File: src/rtl/univ_shreg_pkg.sv
// ============================================================================
// Module      : univ_shreg_pkg
// Description : MODE encodings and counter-width helper for univ_shreg.
// Revision    : 1.0  initial release
// ============================================================================
`default_nettype none

package univ_shreg_pkg;

  localparam logic [2:0] MODE_HOLD = 3'b000;
  localparam logic [2:0] MODE_LOAD = 3'b001;
  localparam logic [2:0] MODE_SHL  = 3'b010;
  localparam logic [2:0] MODE_SHR  = 3'b011;
  localparam logic [2:0] MODE_ROTL = 3'b100;
  localparam logic [2:0] MODE_ROTR = 3'b101;
  localparam logic [2:0] MODE_INV  = 3'b110;
  localparam logic [2:0] MODE_RSVD = 3'b111;

  // Bits needed to hold a count from 0 up to and including max_cnt.
  function automatic int cnt_width(input int max_cnt);
    return $clog2(max_cnt + 1);
  endfunction

endpackage

`default_nettype wire

File: src/rtl/shreg_cnt.sv
// ============================================================================
// Module      : shreg_cnt
// Description : Saturating up-counter with synchronous clear and enable.
// Revision    : 1.0  initial release
// ============================================================================
`default_nettype none

module shreg_cnt
  import univ_shreg_pkg::*;
#(
  parameter int MAX_CNT = 8
) (
  input  logic                          CLK,
  input  logic                          RST,
  input  logic                          clr,
  input  logic                          inc,
  input  logic                          en,
  output logic [cnt_width(MAX_CNT)-1:0] cnt,
  output logic                          done
);

  localparam int                CW    = cnt_width(MAX_CNT);
  localparam logic [CW-1:0]     c_MAX = CW'(MAX_CNT);

  logic [CW-1:0] r_cnt;
  logic          w_sat;

  assign w_sat = (r_cnt == c_MAX);

  // clr is honoured even when en is low so that a top-level clear wins over CE.
  always_ff @(posedge CLK or posedge RST) begin
    if (RST) begin
      r_cnt <= '0;
    end else if (clr) begin
      r_cnt <= '0;
    end else if (en && inc && !w_sat) begin
      r_cnt <= r_cnt + 1'b1;
    end
  end

  assign cnt  = r_cnt;
  assign done = w_sat;

endmodule

`default_nettype wire

File: src/rtl/univ_shreg.sv
// ============================================================================
// Module      : univ_shreg
// Description : Universal shift register (load/shift/rotate/invert) with
//               saturating shift counter.
// Revision    : 1.0  initial release
// ============================================================================
`default_nettype none

module univ_shreg
  import univ_shreg_pkg::*;
#(
  parameter int               WIDTH   = 8,
  parameter logic [WIDTH-1:0] RST_VAL = {WIDTH{1'b0}}
) (
  input  logic                        CLK,
  input  logic                        RST,
  input  logic                        CE,
  input  logic                        CLR,
  input  logic [2:0]                  MODE,
  input  logic [WIDTH-1:0]            D,
  input  logic                        SIN_SL,
  input  logic                        SIN_SR,
  output logic [WIDTH-1:0]            Q,
  output logic [WIDTH-1:0]            QN,
  output logic                        SOUT_SL,
  output logic                        SOUT_SR,
  output logic [cnt_width(WIDTH)-1:0] CNT,
  output logic                        DONE
);

  logic [WIDTH-1:0] r_q;
  logic [WIDTH-1:0] w_q_nxt;
  logic             w_is_shift;
  logic             w_cnt_clr;

  always_comb begin
    w_q_nxt    = r_q;
    w_is_shift = 1'b0;
    unique case (MODE)
      MODE_LOAD: w_q_nxt = D;
      MODE_SHL: begin
        w_q_nxt    = {r_q[WIDTH-2:0], SIN_SL};
        w_is_shift = 1'b1;
      end
      MODE_SHR: begin
        w_q_nxt    = {SIN_SR, r_q[WIDTH-1:1]};
        w_is_shift = 1'b1;
      end
      MODE_ROTL: begin
        w_q_nxt    = {r_q[WIDTH-2:0], r_q[WIDTH-1]};
        w_is_shift = 1'b1;
      end
      MODE_ROTR: begin
        w_q_nxt    = {r_q[0], r_q[WIDTH-1:1]};
        w_is_shift = 1'b1;
      end
      MODE_INV: w_q_nxt = ~r_q;
      default:  w_q_nxt = r_q;
    endcase
  end

  always_ff @(posedge CLK or posedge RST) begin
    if (RST) begin
      r_q <= RST_VAL;
    end else if (CLR) begin
      r_q <= RST_VAL;
    end else if (CE) begin
      r_q <= w_q_nxt;
    end
  end

  // A LOAD restarts the shift count just like a clear.
  assign w_cnt_clr = CLR || (CE && (MODE == MODE_LOAD));

  shreg_cnt #(
    .MAX_CNT (WIDTH)
  ) u_cnt (
    .CLK  (CLK),
    .RST  (RST),
    .clr  (w_cnt_clr),
    .inc  (w_is_shift),
    .en   (CE),
    .cnt  (CNT),
    .done (DONE)
  );

  assign Q       = r_q;
  assign QN      = ~r_q;
  assign SOUT_SL = r_q[WIDTH-1];
  assign SOUT_SR = r_q[0];

endmodule

`default_nettype wire

File: config.mk
export PLATFORM = asap7
export DESIGN_NAME = univ_shreg
export DESIGN_NICKNAME = d
export VERILOG_FILES = /design/src/rtl/univ_shreg_pkg.sv /design/src/rtl/shreg_cnt.sv /design/src/rtl/univ_shreg.sv
export SDC_FILE = /design/constraint.sdc
export NUM_CORES = 1
export LEC_CHECK = 0
export BUFFER_PORTS_ARGS = -buffer_cell BUFx2_ASAP7_75t_R
export CAP_MARGIN = 20
export CORE_MARGIN = 1
export CORE_UTILIZATION = 49
export CORNER = BC
export DETAILED_ROUTE_END_ITERATION = 10
export PLACE_DENSITY_LB_ADDON = 0.12
export SYNTH_ARGS = -nofsm -noshare
export SYNTH_HDL_FRONTEND = slang
export SYNTH_SLANG_ARGS = --single-unit
File: constraint.sdc
# times in ps, capacitances in fF
create_clock -name CLK -period 190 [get_ports CLK]
set_input_delay 9.5 -clock CLK [delete_from_list [all_inputs] [get_ports CLK]]
set_output_delay 9.5 -clock CLK [all_outputs]
set_load 3 [all_outputs]
# Word level (Yosys, flattened, before mapping)
# Cells that the tools add are included.
# op_classes
n_addsub,1
multipliers,0
div_mod_pow,0
n_lt_le_gt_ge,0
eq_ne,7
shift,0
muxes,6
bitwise,1
n_reduce_logical,10
# op_table
operator,count
$pmux W8 S6,1
$mux W8,2
$eq A3 B3 Y1 const B,3
$mux W4,2
$not A8 Y8,1
$reduce_bool A7 Y1,1
$eq A3 B2 Y1 const B,2
$add A4 B1 Y4 const B,1
$eq A4 B4 Y1 const B,1
$reduce_bool A2 Y1,2
$reduce_or A4 Y1,1
$eq A3 B1 Y1 const B,1
$logic_and A1 B1 Y1,3
$reduce_and A2 Y1,1
$logic_not A1 Y1,1
$logic_or A1 B1 Y1,1
$mux W1,1
# totals
register_bits,12
latchBits,0
mem_bits_rw,0
rom_bits,0
input_bits,17
out_inout_bits,23
elab_cells,27
memories,0

# Logic depth before layout (Yosys ltp)
# Gate-level depths: netlist of the first run.
# depth
word_depth,7
ltp_mapped,6
ltp_nobuf,5

# Modules after synthesis
# From an unflattened synthesis of the first run, not the netlist that was laid out.
# unflattened
hier_cells,109
hier_area_um2,13.764
# by_module_without_submodules
mod,instances,cells_each,area_each_um2,seq_area_each_um2
univ_shreg,1,80,10.104,3.033
shreg_cnt,1,29,3.660,1.516

# Worst setup path after synthesis of the first run
# Ideal clock, no wire load.
# synth_path
kind,reg-to-reg
from,register r_q[0] (netlist: Q[0])
to,register r_q[7] (netlist: Q[7])
setup_time_ps,14.9
arrival_time_ps,147.1
t_required_ps,175.1
setup_slack_ps,28.1
path_stages_with_launch,6
n_path_buf,0
period_less_slack_ps,161.9
path_cell_list,DFFASRHQNx1 > INVx1 > AND3x1 > OR2x2 > AO221x1 > AO22x1
# synth_via
elab_chain_len,3
# synth_lines
item,line_no,text
"start, declared",univ_shreg.sv:31,logic [WIDTH-1:0] r_q;
"start signal, assigned",univ_shreg.sv:68,r_q <= w_q_nxt;
$pmux W8 S6,univ_shreg.sv:39,unique case (MODE)
$mux W8,univ_shreg.sv:67,end else if (CE) begin
$mux W8,univ_shreg.sv:65,end else if (CLR) begin
# Every way passes these cells. The select of a mux whose other input is x is not followed.
# A chain may end at the register's enable or synchronous reset.

# Worst setup path in the final report of the first run
# layout_path
from,register u_cnt.r_cnt[0] (netlist: u_cnt.cnt[0])
to,output DONE
# layout_via
elab_chain_len,1
# layout_lines
item,line_no,text
"start, declared",shreg_cnt.sv:25,logic [CW-1:0] r_cnt;
"start signal, assigned",shreg_cnt.sv:37,r_cnt <= r_cnt + 1'b1;
$eq A4 B4 Y1,shreg_cnt.sv:28,assign w_sat = (r_cnt == c_MAX);
"end, declared",univ_shreg.sv:28,output logic DONE
# Every way passes these cells.

==> results of run 1 <==
==> kinds of logic (layout without fill, tap and decap cells) <==
family / Yosys count / count (layout) / synth area share (%)
buffers and inverters: 25 / 62 / 11.30
flip-flops: 12 / 12 / 35.25
XOR/XNOR: 2 / 2 / 2.599
AO/OA/AOI/OAI: 28 / 28 / 27.34
other: 1 / 12 / 0.3390
AND/OR/NAND/NOR: 32 / 32 / 23.16
==> power groups by stage <==
stage | registers (uW) | logic (uW) | clock network (uW)
floorplan | 86.9 | 72.1 | 0
global placement | 83.5 | 102 | 0
detailed placement | 83.8 | 103 | 0
CTS | 82.2 | 104 | 52.5
global route | 82.6 | 108 | 55.8
finish | 82.1 | 103 | 51.5
==> synth_stat cells <==
library cell / number / share of area (%)
AND3x1_ASAP7_75t_R: 8 / 5.4
NOR2x1_ASAP7_75t_R: 8 / 5.4
AO32x1_ASAP7_75t_R: 1 / 0.90
AO221x1_ASAP7_75t_R: 1 / 1.1
INVx1_ASAP7_75t_R: 18 / 6.1
OR3x1_ASAP7_75t_R: 2 / 1.4
OAI21x1_ASAP7_75t_R: 2 / 1.8
TIEHIx1_ASAP7_75t_R: 1 / 0.34
BUFx6f_ASAP7_75t_R: 2 / 2.3
OR4x2_ASAP7_75t_R: 1 / 0.90
AND2x4_ASAP7_75t_R: 1 / 1.1
AND2x2_ASAP7_75t_R: 5 / 3.4
AO22x1_ASAP7_75t_R: 8 / 8.1
NAND2x1_ASAP7_75t_R: 1 / 0.68
XOR2x2_ASAP7_75t_R: 1 / 1.2
OA211x2_ASAP7_75t_R: 1 / 0.90
XNOR2x1_ASAP7_75t_R: 1 / 1.4
BUFx2_ASAP7_75t_R: 4 / 2.3
NAND2x2_ASAP7_75t_R: 1 / 1.1
OR4x1_ASAP7_75t_R: 2 / 1.6
AO21x1_ASAP7_75t_R: 8 / 5.4
OR2x2_ASAP7_75t_R: 2 / 1.4
AND4x1_ASAP7_75t_R: 1 / 0.79
BUFx3_ASAP7_75t_R: 1 / 0.68
DFFASRHQNx1_ASAP7_75t_R: 12 / 35
AOI21x1_ASAP7_75t_R: 1 / 0.90
AO222x2_ASAP7_75t_R: 6 / 8.1
==> stage by stage <==
step	worst slack (ps)	instances	instance area [um2]
floorplan	28.07	111	13.38
global placement	33.87	180	16.69
detailed placement	31.81	180	16.69
CTS	36.55	184	16.99
global route	32.04	184	16.99
finish	36.01	184	16.99
==> flip-flops by register name (all words and copies together), names as in the netlist <==
signal	cells
u_cnt.cnt	4
Q	8
==> area by class of cell <==
cell class,instances,area (um2)
clock buffer,3,0.2187
tap,36,1.050
sequential,12,4.549
fill,140,7.684
inverter,18,0.7873
tie,12,0.5249
multi-input combinational,62,6.853
timing repair buffer,41,3.003
==> worst paths after layout <==
path / depth (start not counted) / end / slack, ps
max: 2 / DONE / 36
min: 3 / u_cnt.cnt[2] / 2
max reg2reg: 5 / Q[7] / 44
min reg2reg: 2 / u_cnt.cnt[2] / 55
max in group asynchronous: 3 / Q[1] / 169
min in group asynchronous: 3 / u_cnt.cnt[0] / 6
==> per-layer routing <==
layer | wire (um) | GRT usage [%]
M6 | 0 | 0
M5 | 15 | 2.874
M2 | 101 | 15.68
M3 | 132 | 13.58
M4 | 36 | 3.309
M7 | 0 | 0
==> tightest hold or removal path: cells and delay by family <==
kind                   cells  cell delay [ps]
AND/OR/NAND/NOR            1               13
AO/OA/AOI/OAI              1               10
buffers and inverters      1               12
==> impl_summary.log, run 1 <==
INFO  metric crit_start = u_cnt.cnt[0]
INFO  metric layout.nets = 167
INFO  metric track_usage = 7.205%
INFO  metric row_count = 18
INFO  metric yosysWarnings = 1
INFO  metric drt-initial-drc-count = 43
INFO  metric cap_violations = 0
INFO  metric start_util = 52.30%
INFO  metric cts.reportedPaths.clkPinSlew = 16 ps
INFO  metric finClkSkew = 1.947 ps
INFO  metric hold_slack = 1.586 ps
INFO  metric clock_sink_count = 12
INFO  metric ant_nets = 0
INFO  metric post_cts_resize_count = 0
INFO  metric die_x = 7.131 um
INFO  metric critPathArrivalTime = 144 ps
INFO  metric layout-area-overhead-vs-synth = 31.64%
INFO  metric critPathTopFamily = flip-flops
INFO  metric min_period_over_period = 81.05%
INFO  metric ys_ff_latch = 12
INFO  metric portion_of_total_power_attributed_to_sequential_cells = 34.6%
INFO  metric layout.cells.most_common_list = 43 x BUFx2_ASAP7_75t_R, 18 x INVx1_ASAP7_75t_R, 12 x DFFASRHQNx1_ASAP7_75t_R, 12 x TIEHIx1_ASAP7_75t_R
INFO  metric crit_path_max_fanout = 7
INFO  metric die_h = 7.131 um
INFO  metric drive_above_1_share = 41.89%
INFO  metric vias = 1144
INFO  metric routed_via_density = 6.217
INFO  metric power_density_relative_to_cell_area = 13950 nW/um2
INFO  metric dpl.hpwl = 231.7 um
INFO  metric gpl.final_weighted_congestion = 0.4906
INFO  metric route.final.wire_length = 285 um
INFO  metric clk-insertion-delay-late = 30 ps
INFO  metric outcome = finished, final reports clean
INFO  metric timing_worst_setup_path_type = register to primary output
INFO  metric netSwitchingPower = 95.53 uW
INFO  metric grt_remaining_overflow = 0
INFO  metric timing.critical_path.buf_inv = 1
INFO  metric cts.hold.buffers_added = 1
INFO  metric power.switching_fraction = 40.32%
INFO  metric synth.yosys.seq_area_share = 35.25%
INFO  metric layout_commonest_cell = BUFx2_ASAP7_75t_R
INFO  metric relSlewSlack = 76.38%
INFO  metric pwr-share-comb = 43.6%
INFO  metric fin_crit = 154.0 ps
INFO  metric num_io_pins = 40
INFO  metric vdd_drop_max = 6.747 mV
INFO  metric p_int = 141.4 uW
INFO  metric fin_util = 68.85%
INFO  metric grt_setup_unrepaired = false
INFO  metric report.final.slew_viol_count = 0
INFO  metric cts_post_setup_buffers_inserted = 0
INFO  metric power.static_leakage = 0.008430 uW
INFO  metric remaining_drc_errors = 0
INFO  metric timing.setup.tns = 0 ps
INFO  metric synth_cell_types = 27
INFO  metric syn_avg_cell_area = 0.1290 um2
INFO  metric largest_net_degree_at_the_start_of_global_routing = 13
INFO  metric clock.fmax = 6494 MHz
INFO  metric worst_path_largest_cell_delay = 62 ps
INFO  metric required = 181 ps
INFO  metric min_path_type = input pin to register
INFO  metric portBuffers = 39
INFO  metric min_from = CLR
INFO  metric n_antenna_cell = 0
INFO  metric first_pass_grt_wire_length = 465 um
INFO  metric via_count_of_the_first_global_routing_pass = 1064
INFO  metric cts_tree = built
INFO  metric avgRoutedWirePerCell = 1.549 um
INFO  metric power = 236.9 uW
INFO  metric clock-root-buffer = BUFx2_ASAP7_75t_R
INFO  metric drt-pass1-iter-count = 2
INFO  metric cts_made_buffers = 3
INFO  metric endpoint_kind = primary output
INFO  metric tightestPinTransition = 75.60 ps
INFO  metric max-clock-path-buffers = 2
INFO  metric post_synth_inst_count = 100
INFO  metric finalHoldViolCount = 0
INFO  metric cell_area_synth = 12.90 um2
INFO  metric dieArea = 50.85 um2
INFO  metric critical-path-slowest-cell = DFFASRHQNx1_ASAP7_75t_R
INFO  metric cp-start-kind = register
INFO  metric regToRegStartpoint = Q[0]
INFO  metric path_cells = AND4x1 > BUFx2
INFO  metric cts-htree-levels = 1
INFO  metric final-setup-viol-count = 0
INFO  metric clock_power_share = 21.7%
INFO  metric core_area = 24.67 um2
Note: power is estimated with default switching activity, not from simulation.
==> run 2, diff against run 1 <==
--- a/config.mk
+++ b/config.mk
@@ -8,7 +8,7 @@
 export BUFFER_PORTS_ARGS = -buffer_cell BUFx2_ASAP7_75t_R
 export CAP_MARGIN = 20
 export CORE_MARGIN = 1
-export CORE_UTILIZATION = 49
+export CORE_UTILIZATION = 44
 export CORNER = BC
 export DETAILED_ROUTE_END_ITERATION = 10
 export PLACE_DENSITY_LB_ADDON = 0.12
==> constraint.sdc (replaced) <==
# times in ps, capacitances in fF
create_clock -name CLK -period 130 [get_ports CLK]
set_input_delay 6.5 -clock CLK [delete_from_list [all_inputs] [get_ports CLK]]
set_output_delay 6.5 -clock CLK [all_outputs]
set_load 3 [all_outputs]
==> impl_summary.log, run 2 (synthesis results as in run 1) <==
INFO  metric outcome = finished, violations left
INFO  metric violations = setup timing
INFO  metric core_area = 27.43 um2 (+11%)
INFO  metric vias = 1239 (+8.3%)
INFO  metric final-setup-viol-count = 10 (+10)
INFO  metric pre_cts_ws = -13.52 ps (-45.33 ps)
INFO  metric number_of_flip_flops_in_the_largest_register = 8 (unchanged)
INFO  metric min_path_type = input pin to asynchronous set/reset pin
INFO  metric regToRegStartpoint = Q[0]
INFO  metric clock_sink_count = 12 (unchanged)
INFO  metric tightestPinTransition = 74.61 ps (-0.9918 ps)
INFO  metric fin_crit = 141.8 ps
INFO  metric die_h = 7.415 um (+4.0%)
INFO  metric timing.critical_path.to = Q[0]
INFO  metric netSwitchingPower = 148.4 uW (+55%)
INFO  metric vdd_drop_max = 11.08 mV (+64%)
INFO  metric report.final.slew_viol_count = 0 (unchanged)
INFO  metric routed_via_density = 5.986 (-3.7%)
INFO  metric critical_path.reg2reg.endpoint = Q[0]
INFO  metric clock-root-buffer = BUFx2_ASAP7_75t_R
INFO  metric critPathArrivalTime = 169 ps (+24 ps)
INFO  metric layout.cells.most_common_list = 37 x BUFx2_ASAP7_75t_R, 19 x BUFx3_ASAP7_75t_R, 12 x DFFASRHQNx1_ASAP7_75t_R, 12 x TIEHIx1_ASAP7_75t_R, 11 x INVx1_ASAP7_75t_R
INFO  metric n_antenna_cell = 0 (unchanged)
INFO  metric portBuffers = 39 (unchanged)
INFO  metric ant_nets = 0 (unchanged)
INFO  metric final_cell_area = 19.61 um2 (+15%)
INFO  metric power_density_relative_to_cell_area = 19720 nW/um2 (+41%)
INFO  metric critical-path-slowest-cell = DFFASRHQNx1_ASAP7_75t_R
INFO  metric start_util = 47.05% (-5.3 points)
INFO  metric placement.cell_area = 18.12 um2 (+8.6%)
INFO  metric first_pass_grt_wire_length = 512 um (+10%)
INFO  metric timing_worst_setup_path_type = register to register
INFO  metric rr_worst_depth = 5 (unchanged)
INFO  metric grt_remaining_overflow = 0 (unchanged)
INFO  metric min_period_over_period = 109.0%
INFO  metric crit_start = Q[0]
INFO  metric clock_power_share = 19.1% (-2.6 points)
INFO  metric cts_tree = built
INFO  metric layout.nets = 188 (+13%)
INFO  metric cts-htree-levels = 1 (unchanged)
INFO  metric required = 157 ps (-24 ps)
INFO  metric grt_setup_unrepaired = true
INFO  metric finClkSkew = 1.428 ps (-0.5190 ps)
INFO  metric track_usage = 7.114% (-0.091 points)
INFO  metric portion_of_total_power_attributed_to_sequential_cells = 30.8% (-3.8 points)
INFO  metric p_int = 238.3 uW (+69%)
INFO  metric cts_made_buffers = 3 (unchanged)
INFO  metric dpl.hpwl = 249.7 um (+7.8%)
INFO  metric power.switching_fraction = 38.37% (-1.9 points)
INFO  metric worst_path_largest_cell_delay = 51 ps (-10 ps)
INFO  metric final_critical_path_setup_slack = -11.76 ps (-47.77 ps)
INFO  metric remaining_drc_errors = 0 (unchanged)
INFO  metric largest_net_degree_at_the_start_of_global_routing = 13 (unchanged)
INFO  metric cap_violations = 0 (unchanged)
INFO  metric gpl.final_weighted_congestion = 0.5057 (+3.1%)
INFO  metric power.static_leakage = 0.01150 uW (+36%)
INFO  metric crit_path_max_fanout = 4 (-3)
INFO  metric layout-area-overhead-vs-synth = 51.98%
INFO  metric fill_cells = 167 (+19%)
INFO  metric route.final.wire_length = 318 um (+12%)
INFO  metric reg2reg_setup_slack = -12 ps (-55 ps)
INFO  metric dieArea = 54.98 um2 (+8.1%)
INFO  metric drive_above_1_share = 53.85% (+12 points)
INFO  metric path_cells = AND2x2 > AO21x1 > AND3x1 > OR4x1 > AO22x1
INFO  metric num_io_pins = 40 (unchanged)
INFO  metric dpl.cell_count = 195 (+8.3%)
INFO  metric row_count = 19 (+1)
INFO  metric via_count_of_the_first_global_routing_pass = 1188 (+12%)
INFO  metric endpoint_kind = register
INFO  metric clock.fmax = 7054 MHz
INFO  metric finalNonFillerCells = 207 (+13%)
INFO  metric pwr-share-comb = 50.1% (+6.5 points)
INFO  metric relSlewSlack = 76.69% (+0.31 points)
INFO  metric cp-start-kind = register
INFO  metric finalHoldViolCount = 0 (unchanged)
INFO  metric clk-insertion-delay-late = 29 ps (about the same)
INFO  metric drt-initial-drc-count = 36 (-16%)
INFO  metric avgRoutedWirePerCell = 1.536 um (-0.82%)
INFO  metric die_x = 7.415 um (+4.0%)
INFO  metric layout_commonest_cell = BUFx2_ASAP7_75t_R
INFO  metric drt-pass1-iter-count = 2 (unchanged)
INFO  metric max-clock-path-buffers = 2 (unchanged)
INFO  metric cts.reportedPaths.clkPinSlew = 15 ps (about the same)
run 2: cell count changes in the layout (fill, tap and decap cells not counted):
cell	before	now
BUFx3_ASAP7_75t_R	1	19
BUFx6f_ASAP7_75t_R	0	9
INVx1_ASAP7_75t_R	18	11
INVx2_ASAP7_75t_R	0	7
BUFx2_ASAP7_75t_R	43	37
AND4x1_ASAP7_75t_R	1	0
AND4x2_ASAP7_75t_R	0	1
run 2: routing by layer:
| layer | routed length [um] | vias up | global-route usage, % |
|---|---|---|---|
| M7 | 0 | - | 0 |
| M6 | 0 | 0 | 0 |
| M5 | 15 | 0 | 3.207 |
| M4 | 33 | 21 | 2.120 |
| M3 | 156 | 94 | 14.32 |
| M2 | 113 | 648 | 15.07 |
| M1 | - | 476 | - |
run 2: power groups by stage:
stage	Combinational, uW	Clock, uW	Sequential [uW]
finish	194	73.9	119
global route	201	79.5	120
CTS	179	75.6	120
detailed placement	172	0	123
global placement	170	0	123
floorplan	109	0	129
run 2: metrics by stage:
| step | hold WS (ps) | TNS (ps) | power [uW] | utilization (%) |
|---|---|---|---|---|
| after global routing | 3.522 | -83.74 | 401.3 | 71.50 |
| after global placement | 23.86 | -24.83 | 292.7 | 66.08 |
| final | 3.447 | -40.78 | 386.8 | 71.50 |
| after detailed placement | 23.67 | -41.90 | 294.8 | 66.08 |
| after CTS | 2.916 | -39.23 | 373.9 | 69.11 |
| after floorplan | 7.566 | -101.5 | 237.7 | - |
run 2: critical path: cells and delay by family (launching register included):
family	cells	cell delay (ps)
and+or+nand+nor	3	54
AOI/OAI and AO/OA	2	33
DFF	1	51
run 2: what timing repair did:
item | in CTS | in global routing
endpoints found under the hold margin | 12 | 0
setup buffers | 5 | 3
pin swaps | 8 | 3
hold buffers | 1 | 0
gates resized for setup | 4 | 13
endpoints found under the setup margin | 13 | 17
run 2: final cells by class:
type	count	area, um2	share of cell area [%]
clock buffer	3	0.2187	1.115
sequential	12	4.549	23.20
tie	12	0.5249	2.677
timing repair buffer	62	5.453	27.81
tap	38	1.108	5.651
inverter	18	0.8894	4.535
multi-input combinational	62	6.867	35.02
run 2: worst min-delay path by stage:
stage	slack [ps]	from	endpoint	cells after the start
4_1_cts	3	RST	u_cnt.cnt[3]	3
5_1_grt	4	D[3]	Q[3]	3
6_report	3	RST	u_cnt.cnt[3]	3
3_3_place_gp	24	RST	u_cnt.cnt[3]	2
2_1_floorplan	8	RST	Q[0]	1
3_5_place_dp	24	RST	u_cnt.cnt[3]	2
==> run 3, diff against run 2 <==
--- a/config.mk
+++ b/config.mk
@@ -12,6 +12,7 @@
 export CORNER = BC
 export DETAILED_ROUTE_END_ITERATION = 10
 export PLACE_DENSITY_LB_ADDON = 0.12
+export RECOVER_POWER = 100
 export SYNTH_ARGS = -nofsm -noshare
 export SYNTH_HDL_FRONTEND = slang
 export SYNTH_SLANG_ARGS = --single-unit
==> impl_summary.log, run 3 (synthesis results as in run 1) <==
INFO  metric drt-pass1-iter-count = 2 (unchanged)
INFO  metric layout.nets = 188 (unchanged)
INFO  metric num_io_pins = 40 (unchanged)
INFO  metric finalNonFillerCells = 207 (unchanged)
INFO  metric clock_sink_count = 12 (unchanged)
INFO  metric power = 386.4 uW (-0.10%)
INFO  metric n_antenna_cell = 0 (unchanged)
INFO  metric portion_of_total_power_attributed_to_sequential_cells = 30.8% (about the same)
INFO  metric final_critical_path_setup_slack = -11.76 ps (unchanged)
INFO  metric report.final.slew_viol_count = 0 (unchanged)
INFO  metric dpl.cell_count = 195 (unchanged)
INFO  metric route.final.wire_length = 318 um (unchanged)
INFO  metric critical-path-slowest-cell = DFFASRHQNx1_ASAP7_75t_R
INFO  metric m3_length = 156 um (unchanged)
INFO  metric layout-area-overhead-vs-synth = 51.87% (about the same)
INFO  metric finalHoldViolCount = 0 (unchanged)
INFO  metric power.static_leakage = 0.01149 uW (-0.13%)
INFO  metric max-clock-path-buffers = 2 (unchanged)
INFO  metric dieArea = 54.98 um2 (unchanged)
INFO  metric tightestPinTransition = 74.61 ps (unchanged)
INFO  metric layout.cells.most_common_list = 37 x BUFx2_ASAP7_75t_R, 19 x BUFx3_ASAP7_75t_R, 12 x DFFASRHQNx1_ASAP7_75t_R, 12 x TIEHIx1_ASAP7_75t_R, 12 x INVx1_ASAP7_75t_R
INFO  metric via_count_of_the_first_global_routing_pass = 1188 (unchanged)
INFO  metric detailroute.wirelength.m4 = 33 um (unchanged)
INFO  metric reg2reg_setup_slack = -12 ps (about the same)
INFO  metric finClkSkew = 1.428 ps (unchanged)
INFO  metric power.switching_fraction = 38.34% (about the same)
INFO  metric relSlewSlack = 76.69% (unchanged)
INFO  metric grt_setup_unrepaired = true
INFO  metric clock-root-buffer = BUFx2_ASAP7_75t_R
INFO  metric drt-initial-drc-count = 36 (unchanged)
INFO  metric cap_violations = 0 (unchanged)
INFO  metric die_h = 7.415 um (unchanged)
INFO  metric cts.reportedPaths.clkPinSlew = 15 ps (about the same)
INFO  metric power_density_relative_to_cell_area = 19720 nW/um2 (about the same)
INFO  metric start_util = 47.05% (unchanged)
INFO  metric route.layer.m2.wl = 113 um (unchanged)
INFO  metric timing_worst_setup_path_type = register to register
INFO  metric p_int = 238.2 uW (about the same)
INFO  metric clock.fmax = 7054 MHz (unchanged)
INFO  metric portBuffers = 39 (unchanged)
INFO  metric netSwitchingPower = 148.1 uW (-0.19%)
INFO  metric required = 157 ps (about the same)
INFO  metric grt_remaining_overflow = 0 (unchanged)
INFO  metric ant_nets = 0 (unchanged)
INFO  metric layout_commonest_cell = BUFx2_ASAP7_75t_R
INFO  metric hold_slack = 3.447 ps (unchanged)
INFO  metric gpl.final_weighted_congestion = 0.5057 (unchanged)
INFO  metric critPathTopFamily = simple AND/OR/NAND/NOR gates
INFO  metric path_cells = AND2x2 > AO21x1 > AND3x1 > OR4x1 > AO22x1
INFO  metric avgRoutedWirePerCell = 1.536 um (unchanged)
INFO  metric die_x = 7.415 um (unchanged)
INFO  metric remaining_drc_errors = 0 (unchanged)
INFO  metric fin_util = 71.45% (about the same)
INFO  metric violations = setup timing
INFO  metric largest_net_degree_at_the_start_of_global_routing = 13 (unchanged)
INFO  metric fill_cells = 168 (+0.60%)
INFO  metric final-setup-viol-count = 10 (unchanged)
INFO  metric min_path_type = input pin to asynchronous set/reset pin
INFO  metric cp-start-kind = register
INFO  metric seqCellArea = 4.549 um2 (unchanged)
INFO  metric multi_input_area = 6.867 um2 (unchanged)
INFO  metric vias = 1239 (unchanged)
INFO  metric row_count = 19 (unchanged)
INFO  metric dpl.hpwl = 249.7 um (unchanged)
INFO  metric worst_path_largest_cell_delay = 51 ps (about the same)
INFO  metric cts_made_buffers = 3 (unchanged)
INFO  metric critPathArrivalTime = 169 ps (about the same)
INFO  metric core_area = 27.43 um2 (unchanged)
INFO  metric clk-insertion-delay-late = 29 ps (about the same)
INFO  metric first_pass_grt_wire_length = 512 um (unchanged)
INFO  metric min_period_over_period = 109.0% (unchanged)
INFO  metric pwr-share-comb = 50.1% (about the same)
INFO  metric endpoint_kind = register
INFO  metric pre_cts_ws = -13.52 ps (unchanged)
INFO  metric cts_tree = built
INFO  metric vdd_drop_max = 11.08 mV (about the same)
INFO  metric fin_crit = 141.8 ps (unchanged)
INFO  metric routed_via_density = 5.986 (unchanged)
INFO  metric cts-htree-levels = 1 (unchanged)
INFO  metric crit_path_max_fanout = 4 (unchanged)
INFO  metric track_usage = 7.114% (unchanged)
INFO  metric timing.critical_path.buf_inv = 0 (unchanged)
INFO  metric outcome = finished, violations left
INFO  metric drive_above_1_share = 53.25% (-0.59 points)
INFO  metric clock_power_share = 19.1% (about the same)
INFO  metric number_of_flip_flops_in_the_largest_register = 8 (unchanged)
-- run 3: cell count changes in the layout (fill, tap and decap cells not counted) --
cell / previous run / this run
INVx1_ASAP7_75t_R: 11 / 12
INVx2_ASAP7_75t_R: 7 / 6
-- run 3: worst reg2reg max path: stages (launching register included) --
cell and delay (ps):
DFFASRHQNx1_ASAP7_75t_R 51, AND2x2_ASAP7_75t_R 21, AO21x1_ASAP7_75t_R 15, AND3x1_ASAP7_75t_R 12, OR4x1_ASAP7_75t_R 21, AO22x1_ASAP7_75t_R 18
-- run 3: power by group through the flow --
stage                     Clock (uW)  Combinational (uW)  Sequential (uW)
after CTS                       75.6                 179              120
after global placement             0                 170              123
final                           73.9                 193              119
after detailed placement           0                 172              123
after floorplan                    0                 109              129
after global routing            79.5                 201              120
-- run 3: layer usage --
layer	vias up	track usage (%)	share of wire, %
M1	476	-	-
M2	648	15.07	36
M3	94	14.32	49
M4	21	2.120	10
M5	0	3.207	4.7
M6	0	0	0
M7	-	0	0
-- run 3: final cells by class --
type / count / area share [%]
multi-input combinational: 62 / 35.04
tap: 38 / 5.655
inverter: 18 / 4.464
timing repair buffer: 62 / 27.83
tie: 12 / 2.679
sequential: 12 / 23.21
clock buffer: 3 / 1.116
-- run 3: repair_timing --
action / 4_1_cts / 5_1_grt
hold buffers: 1 / 0
gates resized for setup: 4 / 13
setup endpoints to repair: 13 / 17
endpoints found under the hold margin: 12 / 0
setup buffers: 5 / 3
pin swaps: 8 / 3
-- run 3: worst paths after layout --
check / depth (start not counted) / startpoint / endpoint
setup / recovery: 5 / Q[0] / Q[0]
hold / removal: 3 / RST / u_cnt.cnt[3]
setup reg to reg: 5 / Q[0] / Q[0]
hold reg to reg: 2 / Q[6] / Q[6]
max in group asynchronous: 3 / RST / Q[0]
min in group CLK: 3 / D[3] / Q[3]
-- run 3: through the flow --
step / setup TNS (ps) / instance area (um2)
4_1_cts: -39.23 / 18.95
3_3_place_gp: -24.83 / 18.12
5_1_grt: -83.74 / 19.60
3_5_place_dp: -41.90 / 18.12
2_1_floorplan: -101.5 / 13.73
6_report: -40.78 / 19.60
